`src/rtl/lc3_control_fsm_if.sv`:
```
// lc3_control_fsm_if
// Memory handshake between the LC-3 control unit and the MAR/MDR memory port.
//   mem_en  : access request (control unit -> memory)
//   mem_we  : request is a write, only meaningful with mem_en
//   mem_rdy : access completes this cycle (memory -> control unit)
// master = control unit side, slave = memory side.
interface lc3_control_fsm_if;
    logic mem_en;
    logic mem_we;
    logic mem_rdy;

    modport master (output mem_en, output mem_we, input mem_rdy);
    modport slave  (input mem_en, input mem_we, output mem_rdy);
endinterface

```
`src/rtl/lc3_control_fsm.sv`:
```
// lc3_control_fsm
// Moore control unit for the multi-cycle LC-3 core: sequences fetch, decode
// and execute, and drives every datapath select, load and bus enable.
// Outputs depend only on the state register and IR; the single exception is
// ldPC in BR_EXEC, which also uses the N/Z/P flags.
// Ports:
//   clk, rst      : core clock, asynchronous active-high reset
//   IR            : instruction register from the datapath
//   N, Z, P       : condition flags
//   mem           : memory handshake (mem_en / mem_we out, mem_rdy in)
//   ena*          : bus tri-state enables (at most one high)
//   ld*, regWE, flagWE : register loads
//   selPC, selEAB1, selEAB2, selMAR, selMDR, aluControl : datapath selects
//   SR1, SR2, DR  : register-file addresses
//   illegal       : one-cycle pulse in DECODE for an unsupported opcode
// Build option: LC3_JSR_EN adds JSR/JSRR (opcode 0100) via JSR_EXEC.
//
// state    | meaning
// IDLE     | after reset, all outputs low
// FETCH0   | MAR <- PC, PC <- PC+1
// FETCH1   | memory read into MDR, wait for mem_rdy
// FETCH2   | IR <- MDR
// DECODE   | dispatch on opcode, flag illegal
// ALU_EXEC | ADD / AND / NOT write-back
// BR_EXEC  | conditional PC <- PC + off9
// JMP_EXEC | PC <- base register
// LEA_EXEC | DR <- PC + off9
// LD_ADDR  | MAR <- effective address (LD / LDR)
// LD_MEM   | memory read into MDR, wait for mem_rdy
// LD_WB    | DR <- MDR
// ST_ADDR  | MAR <- effective address (ST / STR)
// ST_DATA  | MDR <- SR
// ST_MEM   | memory write, wait for mem_rdy
// JSR_EXEC | R7 <- PC and PC <- target (LC3_JSR_EN only)
module lc3_control_fsm (
    input  logic                     clk,
    input  logic                     rst,
    input  logic [15:0]              IR,
    input  logic                     N,
    input  logic                     Z,
    input  logic                     P,
    lc3_control_fsm_if.master        mem,
    output logic                     enaALU,
    output logic                     enaMARM,
    output logic                     enaPC,
    output logic                     enaMDR,
    output logic                     ldPC,
    output logic                     ldIR,
    output logic                     ldMAR,
    output logic                     ldMDR,
    output logic                     regWE,
    output logic                     flagWE,
    output logic [1:0]               selPC,
    output logic                     selEAB1,
    output logic [1:0]               selEAB2,
    output logic                     selMAR,
    output logic                     selMDR,
    output logic [1:0]               aluControl,
    output logic [2:0]               SR1,
    output logic [2:0]               SR2,
    output logic [2:0]               DR,
    output logic                     illegal
);

    typedef enum logic [3:0] {
        IDLE, FETCH0, FETCH1, FETCH2, DECODE,
        ALU_EXEC, BR_EXEC, JMP_EXEC, LEA_EXEC,
        LD_ADDR, LD_MEM, LD_WB, ST_ADDR, ST_DATA, ST_MEM
`ifdef LC3_JSR_EN
        , JSR_EXEC
`endif
    } state_t;

    state_t state_q, state_d;

    logic [3:0] opcode;
    assign opcode = IR[15:12];

    // IR[5:3] carry the ADD/AND immediate flag and unused SR2 bits; the
    // datapath decodes them, the sequencer does not need them.
    logic unused_ir;
    assign unused_ir = ^IR[5:3];

    always_ff @(posedge clk or posedge rst) begin
        if (rst) state_q <= IDLE;
        else     state_q <= state_d;
    end

    always_comb begin
        state_d    = state_q;
        mem.mem_en = 1'b0;
        mem.mem_we = 1'b0;
        enaALU     = 1'b0;
        enaMARM    = 1'b0;
        enaPC      = 1'b0;
        enaMDR     = 1'b0;
        ldPC       = 1'b0;
        ldIR       = 1'b0;
        ldMAR      = 1'b0;
        ldMDR      = 1'b0;
        regWE      = 1'b0;
        flagWE     = 1'b0;
        selPC      = 2'b00;
        selEAB1    = 1'b0;
        selEAB2    = 2'b00;
        selMAR     = 1'b0;
        selMDR     = 1'b0;
        aluControl = 2'b00;
        SR1        = 3'd0;
        SR2        = 3'd0;
        DR         = 3'd0;
        illegal    = 1'b0;

        case (state_q)
            IDLE: state_d = FETCH0;
            FETCH0: begin
                enaPC   = 1'b1;
                ldMAR   = 1'b1;
                ldPC    = 1'b1;
                state_d = FETCH1;
            end
            FETCH1: begin
                mem.mem_en = 1'b1;
                ldMDR      = 1'b1;
                selMDR     = 1'b1;
                if (mem.mem_rdy) state_d = FETCH2;
            end
            FETCH2: begin
                enaMDR  = 1'b1;
                ldIR    = 1'b1;
                state_d = DECODE;
            end
            DECODE: begin
                case (opcode)
                    4'b0001, 4'b0101, 4'b1001: state_d = ALU_EXEC;
                    4'b0000:                   state_d = BR_EXEC;
                    4'b1100:                   state_d = JMP_EXEC;
                    4'b1110:                   state_d = LEA_EXEC;
                    4'b0010, 4'b0110:          state_d = LD_ADDR;
                    4'b0011, 4'b0111:          state_d = ST_ADDR;
`ifdef LC3_JSR_EN
                    4'b0100:                   state_d = JSR_EXEC;
`endif
                    default: begin
                        illegal = 1'b1;
                        state_d = FETCH0;
                    end
                endcase
            end
            ALU_EXEC: begin
                SR1     = IR[8:6];
                SR2     = IR[2:0];
                DR      = IR[11:9];
                enaALU  = 1'b1;
                regWE   = 1'b1;
                flagWE  = 1'b1;
                if (opcode == 4'b0101)      aluControl = 2'b01;
                else if (opcode == 4'b1001) aluControl = 2'b10;
                state_d = FETCH0;
            end
            BR_EXEC: begin
                selEAB2 = 2'b10;
                selPC   = 2'b01;
                ldPC    = (IR[11] & N) | (IR[10] & Z) | (IR[9] & P);
                state_d = FETCH0;
            end
            JMP_EXEC: begin
                SR1     = IR[8:6];
                selEAB1 = 1'b1;
                selPC   = 2'b01;
                ldPC    = 1'b1;
                state_d = FETCH0;
            end
            LEA_EXEC: begin
                selEAB2 = 2'b10;
                enaMARM = 1'b1;
                DR      = IR[11:9];
                regWE   = 1'b1;
                flagWE  = 1'b1;
                state_d = FETCH0;
            end
            LD_ADDR, ST_ADDR: begin
                enaMARM = 1'b1;
                ldMAR   = 1'b1;
                // IR[14] separates the base+offset forms (LDR/STR) from PC-relative.
                if (IR[14]) begin
                    selEAB1 = 1'b1;
                    SR1     = IR[8:6];
                    selEAB2 = 2'b01;
                end else begin
                    selEAB2 = 2'b10;
                end
                state_d = (state_q == LD_ADDR) ? LD_MEM : ST_DATA;
            end
            LD_MEM: begin
                mem.mem_en = 1'b1;
                ldMDR      = 1'b1;
                selMDR     = 1'b1;
                if (mem.mem_rdy) state_d = LD_WB;
            end
            LD_WB: begin
                enaMDR  = 1'b1;
                DR      = IR[11:9];
                regWE   = 1'b1;
                flagWE  = 1'b1;
                state_d = FETCH0;
            end
            ST_DATA: begin
                SR1        = IR[11:9];
                aluControl = 2'b11;
                enaALU     = 1'b1;
                ldMDR      = 1'b1;
                state_d    = ST_MEM;
            end
            ST_MEM: begin
                mem.mem_en = 1'b1;
                mem.mem_we = 1'b1;
                if (mem.mem_rdy) state_d = FETCH0;
            end
`ifdef LC3_JSR_EN
            JSR_EXEC: begin
                enaPC = 1'b1;
                DR    = 3'd7;
                regWE = 1'b1;
                selPC = 2'b01;
                ldPC  = 1'b1;
                if (IR[11]) begin
                    selEAB2 = 2'b11;
                end else begin
                    selEAB1 = 1'b1;
                    SR1     = IR[8:6];
                end
                state_d = FETCH0;
            end
`endif
            default: state_d = IDLE;
        endcase
    end

endmodule

```
`src/flat_wrapper.sv`:
```
// flat-port wrapper written by rule: the top's interface ports become plain ports
module lc3_control_fsm_flat 
  (clk, rst, IR, N, Z, P, enaALU, enaMARM, enaPC, enaMDR, ldPC, ldIR, ldMAR, ldMDR, regWE, flagWE, selPC, selEAB1, selEAB2, selMAR, selMDR, aluControl, SR1, SR2, DR, illegal, mem_mem_en, mem_mem_we, mem_mem_rdy);
  lc3_control_fsm_if mem_i ();
  input  logic clk;
  input  logic rst;
  input  logic [15:0] IR;
  input  logic N;
  input  logic Z;
  input  logic P;
  output logic enaALU;
  output logic enaMARM;
  output logic enaPC;
  output logic enaMDR;
  output logic ldPC;
  output logic ldIR;
  output logic ldMAR;
  output logic ldMDR;
  output logic regWE;
  output logic flagWE;
  output logic [1:0] selPC;
  output logic selEAB1;
  output logic [1:0] selEAB2;
  output logic selMAR;
  output logic selMDR;
  output logic [1:0] aluControl;
  output logic [2:0] SR1;
  output logic [2:0] SR2;
  output logic [2:0] DR;
  output logic illegal;
  output wire logic [$bits(mem_i.mem_en)-1:0] mem_mem_en;
  output wire logic [$bits(mem_i.mem_we)-1:0] mem_mem_we;
  input wire logic [$bits(mem_i.mem_rdy)-1:0] mem_mem_rdy;
  assign mem_mem_en = mem_i.mem_en;
  assign mem_mem_we = mem_i.mem_we;
  assign mem_i.mem_rdy = mem_mem_rdy;
  lc3_control_fsm u_core (.clk(clk), .rst(rst), .IR(IR), .N(N), .Z(Z), .P(P), .mem(mem_i), .enaALU(enaALU), .enaMARM(enaMARM), .enaPC(enaPC), .enaMDR(enaMDR), .ldPC(ldPC), .ldIR(ldIR), .ldMAR(ldMAR), .ldMDR(ldMDR), .regWE(regWE), .flagWE(flagWE), .selPC(selPC), .selEAB1(selEAB1), .selEAB2(selEAB2), .selMAR(selMAR), .selMDR(selMDR), .aluControl(aluControl), .SR1(SR1), .SR2(SR2), .DR(DR), .illegal(illegal));
endmodule
```
`config.mk`:
```
export PLATFORM = asap7
export DESIGN_NAME = lc3_control_fsm_flat
export DESIGN_NICKNAME = d
export VERILOG_FILES = /design/src/rtl/lc3_control_fsm_if.sv /design/src/rtl/lc3_control_fsm.sv /design/src/flat_wrapper.sv
export SDC_FILE = /design/constraint.sdc
export NUM_CORES = 1
export LEC_CHECK = 0
export BUFFER_PORTS_ARGS = -buffer_cell BUFx2_ASAP7_75t_R
export CAP_MARGIN = 0
export CORE_AREA = 1 1 6.5 6.7
export CORNER = WC
export DETAILED_ROUTE_END_ITERATION = 8
export DIE_AREA = 0 0 7.5 7.7
export GPL_TIMING_DRIVEN = 1
export PLACE_DENSITY = 0.84
export SYNTH_ARGS = -nofsm -noshare
export SYNTH_HDL_FRONTEND = slang
export SYNTH_SLANG_ARGS = --single-unit
```
`constraint.sdc`:
```
# times in ps, capacitances in fF
create_clock -name clk -period 340 [get_ports clk]
set_input_delay 68 -clock clk [delete_from_list [all_inputs] [get_ports clk]]
set_output_delay 68 -clock clk [all_outputs]
set_load 0.5 [all_outputs]
```
# After elaboration in Yosys (flattened, before gate mapping)
# Index checks and enable logic that the tools add are counted.
# classes
n_eq_ne	26
muxes	32
n_bitwise	5
reduce_logical	21
# op_table
operator	n
$eq A4 B4 Y1 const B	10
$pmux W4 S9	1
$eq A4 B3 Y1 const B	7
$pmux W4 S6	1
$reduce_or A2 Y1	10
$reduce_or A3 Y1	6
$eq A4 B2 Y1 const B	4
$mux W1	15
$mux W3	4
$mux W4	3
$reduce_or A10 Y1	1
$pmux W3 S3	1
$eq A4 B1 Y1 const B	2
$logic_not A4 Y1	2
$pmux W2 S2	2
$mux W2	3
$ne A2 B2 Y1 const B	3
$reduce_or A6 Y1	1
$pmux W1 S2	2
$and A1 B1 Y1	3
$reduce_and A3 Y1	1
$or A1 B1 Y1	2
# word_totals
in_bits	22
out_inout_bits	31
reg_bits	4
elab_cells	85

# Longest topological paths before layout
# Gate-level depths: netlist (run 1).
# logic_depth
ltp_word	4
depth_mapped	7
mapped_depth_nobuf	5

# Least setup slack after synthesis (run 1)
# OpenSTA, ideal clock, no wires.
# synth_path
path_type	register to output
startpoint	register u_core.state_q[3]
endpoint	output DR[0]
required_time_ps	272.0
setup_slack_ps	-27.6
stages_incl_launch_ff	7
path_buffers	2
arrival_ps	299.6
cell_sequence	DFFASRHQNx1 BUFx12f OR3x1 NAND2x1 AO32x1 BUFx6f AND2x4
# synth_between
elab_chain_cells	3
word_cells_on_any_way	5
classes_between	eq/ne (3); mux (1); reduce/logical (1)
# synth_lines
element	line_no	rtl
start: declaration	lc3_control_fsm.sv:74	state_t state_q, state_d;
start signal: assignment	lc3_control_fsm.sv:86	else state_q <= state_d;
$eq A4 B4 Y1 or $eq A4 B3 Y1 (tied branches)	lc3_control_fsm.sv:114	case (state_q)
$reduce_or A3 Y1 (no line) (*)	n/a	
$mux W3 (*)	lc3_control_fsm.sv:114	
end: declaration	flat_wrapper.sv:29	output logic [2:0] DR;
# Every way passes the cells marked *; elsewhere a longest branch is shown, timed or not.

# Final worst setup path (run 1)
# layout_path
startpoint	register u_core.state_q[2]
endpoint	output DR[1]
# The elaborated chain is that of the path after synthesis.

==> results of run 1 <==
synth_stat cells (2+ instances only):
cell type / count / area [um^2]
AO32x1: 6 / 0.6998
AND2x2: 11 / 0.9623
OA211x2: 3 / 0.3499
MAJx2: 2 / 0.2624
BUFx6f: 2 / 0.2916
OR3x1: 5 / 0.4374
AND2x4: 5 / 0.7290
INVx2: 2 / 0.1166
BUFx2: 6 / 0.4374
OA21x2: 6 / 0.6124
AO22x2: 3 / 0.4374
AND3x1: 6 / 0.5249
NAND2x1: 6 / 0.5249
BUFx3: 5 / 0.4374
DFFASRHQNx1: 4 / 1.516
INVx1: 8 / 0.3499
AO21x1: 12 / 1.050
AND4x1: 6 / 0.6124
cells by family (layout without fill, tap and decap cells):
| group | count (synthesis) | in the layout | synth area share |
|---|---|---|---|
| AOI/OAI and AO/OA | 34 | 34 | 0.3128 |
| adders and majority gates | 2 | 2 | 0.02261 |
| buffers and inverters | 25 | 105 | 0.1759 |
| DFF | 4 | 4 | 0.1307 |
| other | 2 | 6 | 0.007538 |
| and+or+nand+nor | 42 | 42 | 0.3505 |
final cells by class:
cell class	count	share of cell area
clock buffer	3	0.01058
sequential	4	0.07334
timing repair buffer	91	0.4034
tie	6	0.01269
tap	40	0.05642
multi-input combinational	78	0.4111
inverter	11	0.03244
critical path, delay by kind of cell, from the launching register on:
kind                   cells  cell delay [ps]
DFF                        1               98
buffers and inverters      2               63
and+or+nand+nor            3              111
AOI/OAI and AO/OA          1               63
routing by layer:
metal,global-route usage,part of all wire,vias to the layer above
M6,0,0,0
M2,0.1362,0.36,693
M5,0.02000,0.026,0
M4,0.02120,0.097,14
M1,-,-,543
M3,0.1584,0.52,92
M7,0,0,-
power breakdown:
group          internal (mW)  total (mW)  switching (mW)
clock                0.00690      0.0110         0.00409
sequential            0.0164      0.0194         0.00293
combinational          0.122       0.198          0.0763
total                  0.145       0.229          0.0833
worst paths after layout:
kind / from / to / depth (start not counted)
max: u_core.state_q[2] / DR[1] / 6
min: rst / u_core.state_q[1] / 2
max reg2reg: u_core.state_q[2] / u_core.state_q[2] / 8
min reg2reg: u_core.state_q[2] / u_core.state_q[2] / 3
max in group asynchronous: rst / u_core.state_q[0] / 2
min in group clk: IR[13] / u_core.state_q[3] / 3
through the flow:
step	setup slack [ps]	setup TNS, ps	power, mW
5_1_grt	-125.3	-2661	0.2375
6_report	-113.5	-2365	0.2287
4_1_cts	-110.2	-2107	0.2066
3_3_place_gp	-51.95	-712.4	0.1668
3_5_place_dp	-55.80	-768.4	0.1694
2_1_floorplan	-24.56	-187.3	0.1208
timing repair:
item / in CTS / in global routing
resized for setup: 35 / 32
endpoints found under the setup margin: 30 / 31
pin swaps: 11 / 11
setup buffers: 7 / 5
==> impl_metrics.tcl, run 1 <==
set metrics [dict create \
    power_density_nw_per_um2 11060 \
    seqCellArea_um2 1.516 \
    max_stage_delay_ps 98 \
    port_buffers 47 \
    drive_gt1_frac 0.6995 \
    syn_inst 109 \
    io-pin-count 53 \
    reg2reg_slack_ps -29 \
    synth_area_per_cell_um2 0.1065 \
    cts_max_path_buffers 2 \
    drc 0 \
    antenna_left 0 \
    wl_m3_um 182 \
    grt_use_total 0.06987 \
    initial_core_util 0.3941 \
    die-area_um2 57.75 \
    final_common_cell "BUFx2" \
    worst_slack_ps -113.5 \
    syn_to_final_growth_pct 78.14 \
    reg_top3 "u_core.state_q (4)" \
    via_count 1342 \
    cts_made_buffers 3 \
    ys_seq_area_frac 0.1307 \
    wl_per_cell_um 1.506 \
    worstPathRequired_ps 272 \
    async_reset_ff_frac 1.000 \
    num_rows 20 \
    tritoncts "done" \
    drt_iter0_markers 26 \
    overflow 0 \
    die_y_um 7.700 \
    postCtsHoldBufs 0 \
    stdcell_count 233 \
    violations "setup timing" \
    grt_pass1_vias 1299 \
    critical_path_class "reg -> out" \
    path_cells "BUFx3 > OR3x1 > NAND2x1 > AO32x1 > AND2x4 > BUFx6f" \
    dr.pass1.iters 2 \
    wl_m2_um 125 \
    maxCapViolations 0 \
    htreeDepth 1 \
    diodes 0 \
    fp.coreArea_um2 29.45 \
    timing.slew.headroom 0.7722 \
    fin_util 0.7020 \
    dp.cells 218 \
    status "finished, violations left" \
    multi_input_area_um2 8.500 \
    whs_ps 28.59 \
    startpoint_type "register" \
    final.fill_count 149 \
    grt_max_degree 11 \
    wl_um 351 \
    grt_pass1_wl_um 541 \
    yosysUniqueCellTypes 29 \
    crit_path_top_delay_cell "DFFASRHQNx1" \
    final_cell_mix "BUFx2, BUFx3, BUFx6f, AO21x1, AND2x4" \
    cp_max_fo 5 \
    cts_root_buffer "BUFx2" \
    syn_area_um2 11.61 \
    largest_reg_flops 4 \
    top_register "u_core.state_q" \
    yosys_warnings 1 \
    hold_violations 0 \
    clock_latency_ps 50 \
    min_period_ps 453.5 \
    placed_cell_area_um2 17.48 \
    rsz0062_at_grt "true" \
    fin_area_um2 20.67 \
    worst_hold_path_type "in -> async" \
    drv_slew 0 \
    dp_hpwl_um 282.4 \
    final_nets 217 \
    fin_crit_sh 1.334 \
    crit_arrival_ps 386 \
    clock-sinks 4 \
    m4_length_um 34 \
    viasPerCell 5.760 \
    leakage_nw 363.6 \
    peakVddDrop_mv 7.440 \
    timing_worst_slew_pin_value_ps 72.91 \
    synth_seq_cells 4 \
    critPathCaptureType "output port" \
    fp.dieW_um 7.500 \
    fin_worst_skew_ps 2.370 \
    fmax_mhz 2205 \
    finalSetupViolations 32 \
    gp_congestion 0.4932 \
    synth-main-ff-cell "DFFASRHQNx1" \
    cts.clk_slew.worst_paths_ps 15 \
]
(Power assumes the default switching activity.)
==> run 2, diff against run 1 <==
--- a/config.mk
+++ b/config.mk
@@ -9,6 +9,7 @@
 export CAP_MARGIN = 0
 export CORE_AREA = 1 1 6.5 6.7
 export CORNER = WC
+export CTS_BUF_LIST = BUFx16f_ASAP7_75t_R
 export DETAILED_ROUTE_END_ITERATION = 8
 export DIE_AREA = 0 0 7.5 7.7
 export GPL_TIMING_DRIVEN = 1
==> run 2 against run 1 <==
Effect of this change: the flow still finishes with violations (setup timing); clock power grew to 5.0 times the previous value; non-clock buffer count decreased by 1; clock-buffer cell count stayed put; combinational power is 4% higher; fmax up 1.3%; sequential power down 2%; flip-flop and latch count unchanged; global-route usage up 0.20 points; via count did not move; routed wire length is 2.6% higher; critical endpoint unchanged; largest cell class is now buffers; largest power group unchanged.
==> impl_metrics.tcl, run 2 (synthesis results as in run 1) <==
set metrics [dict create \
    leakage_nw 401.8 \
    wl_per_cell_um 1.552 \
    die-area_um2 57.75 \
    die_y_um 7.700 \
    worst_slack_ps -107.6 \
    drt_iter0_markers 15 \
    reg_top3 "u_core.state_q (4)" \
    top_register "u_core.state_q" \
    fp.dieW_um 7.500 \
    critical_path_class "reg -> out" \
    rsz0062_at_grt "true" \
    peakVddDrop_mv 10.03 \
    cts.clk_slew.worst_paths_ps 9 \
    status "finished, violations left" \
    initial_core_util 0.3941 \
    final_common_cell "BUFx2" \
    fin_crit_sh 1.316 \
    timing.critical_path.from "u_core.state_q[2]" \
    hold_violations 0 \
    power_density_nw_per_um2 12820 \
    io-pin-count 53 \
    m4_length_um 33 \
    tritoncts "done" \
    final_cell_mix "BUFx2, BUFx3, BUFx6f, AO21x1, AND2x4" \
    critPathCaptureType "output port" \
    dr.pass1.iters 3 \
    worstPathRequired_ps 272 \
    worst_hold_path_type "in -> async" \
    dp_hpwl_um 282.4 \
    fmax_mhz 2234 \
    overflow 0 \
    via_count 1342 \
    final_nets 216 \
    timing.slew.headroom 0.7722 \
    clock-sinks 4 \
    wl_m3_um 185 \
    cts_max_path_buffers 2 \
    cts_root_buffer "BUFx16f" \
    maxCapViolations 0 \
    cts_made_buffers 3 \
    timing_worst_slew_pin_value_ps 72.89 \
    htreeDepth 1 \
    dp.cells 218 \
    stdcell_count 232 \
    wl_um 360 \
    grt_pass1_wl_um 548 \
    violations "setup timing" \
    syn_to_final_growth_pct 87.56 \
    grt_max_degree 11 \
    port_buffers 47 \
    num_rows 20 \
    drc 0 \
    drv_slew 0 \
    antenna_left 0 \
    wl_m2_um 131 \
    drive_gt1_frac 0.7031 \
    fin_worst_skew_ps 0.9495 \
    largest_reg_flops 4 \
    gp_congestion 0.4932 \
    diodes 0 \
    crit_arrival_ps 380 \
    min_period_ps 447.6 \
    fin_util 0.7391 \
    grt_use_total 0.07186 \
    grt_pass1_vias 1265 \
    r2r-start "u_core.state_q[2]" \
    fp.coreArea_um2 29.45 \
    cp_max_fo 5 \
    startpoint_type "register" \
    viasPerCell 5.784 \
    finalSetupViolations 31 \
    clock_latency_ps 46 \
]
-- run 2: timing repair --
action,4_1_cts,5_1_grt
setup buffers,7,7
endpoints found under the setup margin,30,31
gates resized for setup,43,38
hold buffers,0,0
pin swaps,10,9
-- run 2: cell type report --
cell class | count | area, um^2
Sequential cell | 4 | 1.516
Multi-Input combinational cell | 78 | 8.558
Fill cell | 146 | 7.684
Clock buffer | 3 | 0.9623
Tap cell | 40 | 1.166
Inverter | 11 | 0.6998
Timing Repair Buffer | 90 | 8.602
Tie cell | 6 | 0.2624
-- run 2: final timing paths --
kind	end	slack, ps	cells past startpoint
setup / recovery	DR[1]	-108	6
hold / removal	u_core.state_q[1]	33	2
setup reg to reg	u_core.state_q[1]	-20	7
hold reg to reg	u_core.state_q[2]	160	3
max in group asynchronous	u_core.state_q[0]	293	2
min in group clk	u_core.state_q[3]	87	3
-- run 2: report_power, final --
group	internal, mW	switching (mW)	leakage, nW	total, mW
combinational	0.125	0.0789	372	0.205
clock	0.0474	0.00803	21.2	0.0554
sequential	0.0165	0.00256	8.89	0.0190
total	0.189	0.0895	402	0.279
-- run 2: metrics by stage --
stage               TNS, ps  area (um^2)  power, mW  hold slack [ps]  worst slack [ps]
floorplan            -187.3        11.81     0.1208            52.59            -24.56
global placement     -712.4        17.48     0.1668            80.32            -51.95
detailed placement   -768.4        17.48     0.1694            81.35            -55.80
CTS                   -1929        20.43     0.2556            33.95            -106.2
global route          -2106        21.77     0.2871            35.04            -115.0
finish                -1902        21.77     0.2790            33.24            -107.6
-- run 2: layer usage --
layer  track usage  part of all wire  vias up
M2          0.1419              0.36      694
M7               0                 0        -
M1               -                 -      541
M4         0.02544             0.092       14
M6               0                 0        0
M3          0.1606              0.51       93
M5         0.01778             0.025        0
-- run 2: critical path, cell delays in order (launching register included) --
cell         delay (ps)
DFFASRHQNx1          96
BUFx3                44
OR3x1                48
NAND2x1              19
AO32x1               62
AND2x4               42
BUFx6f               21
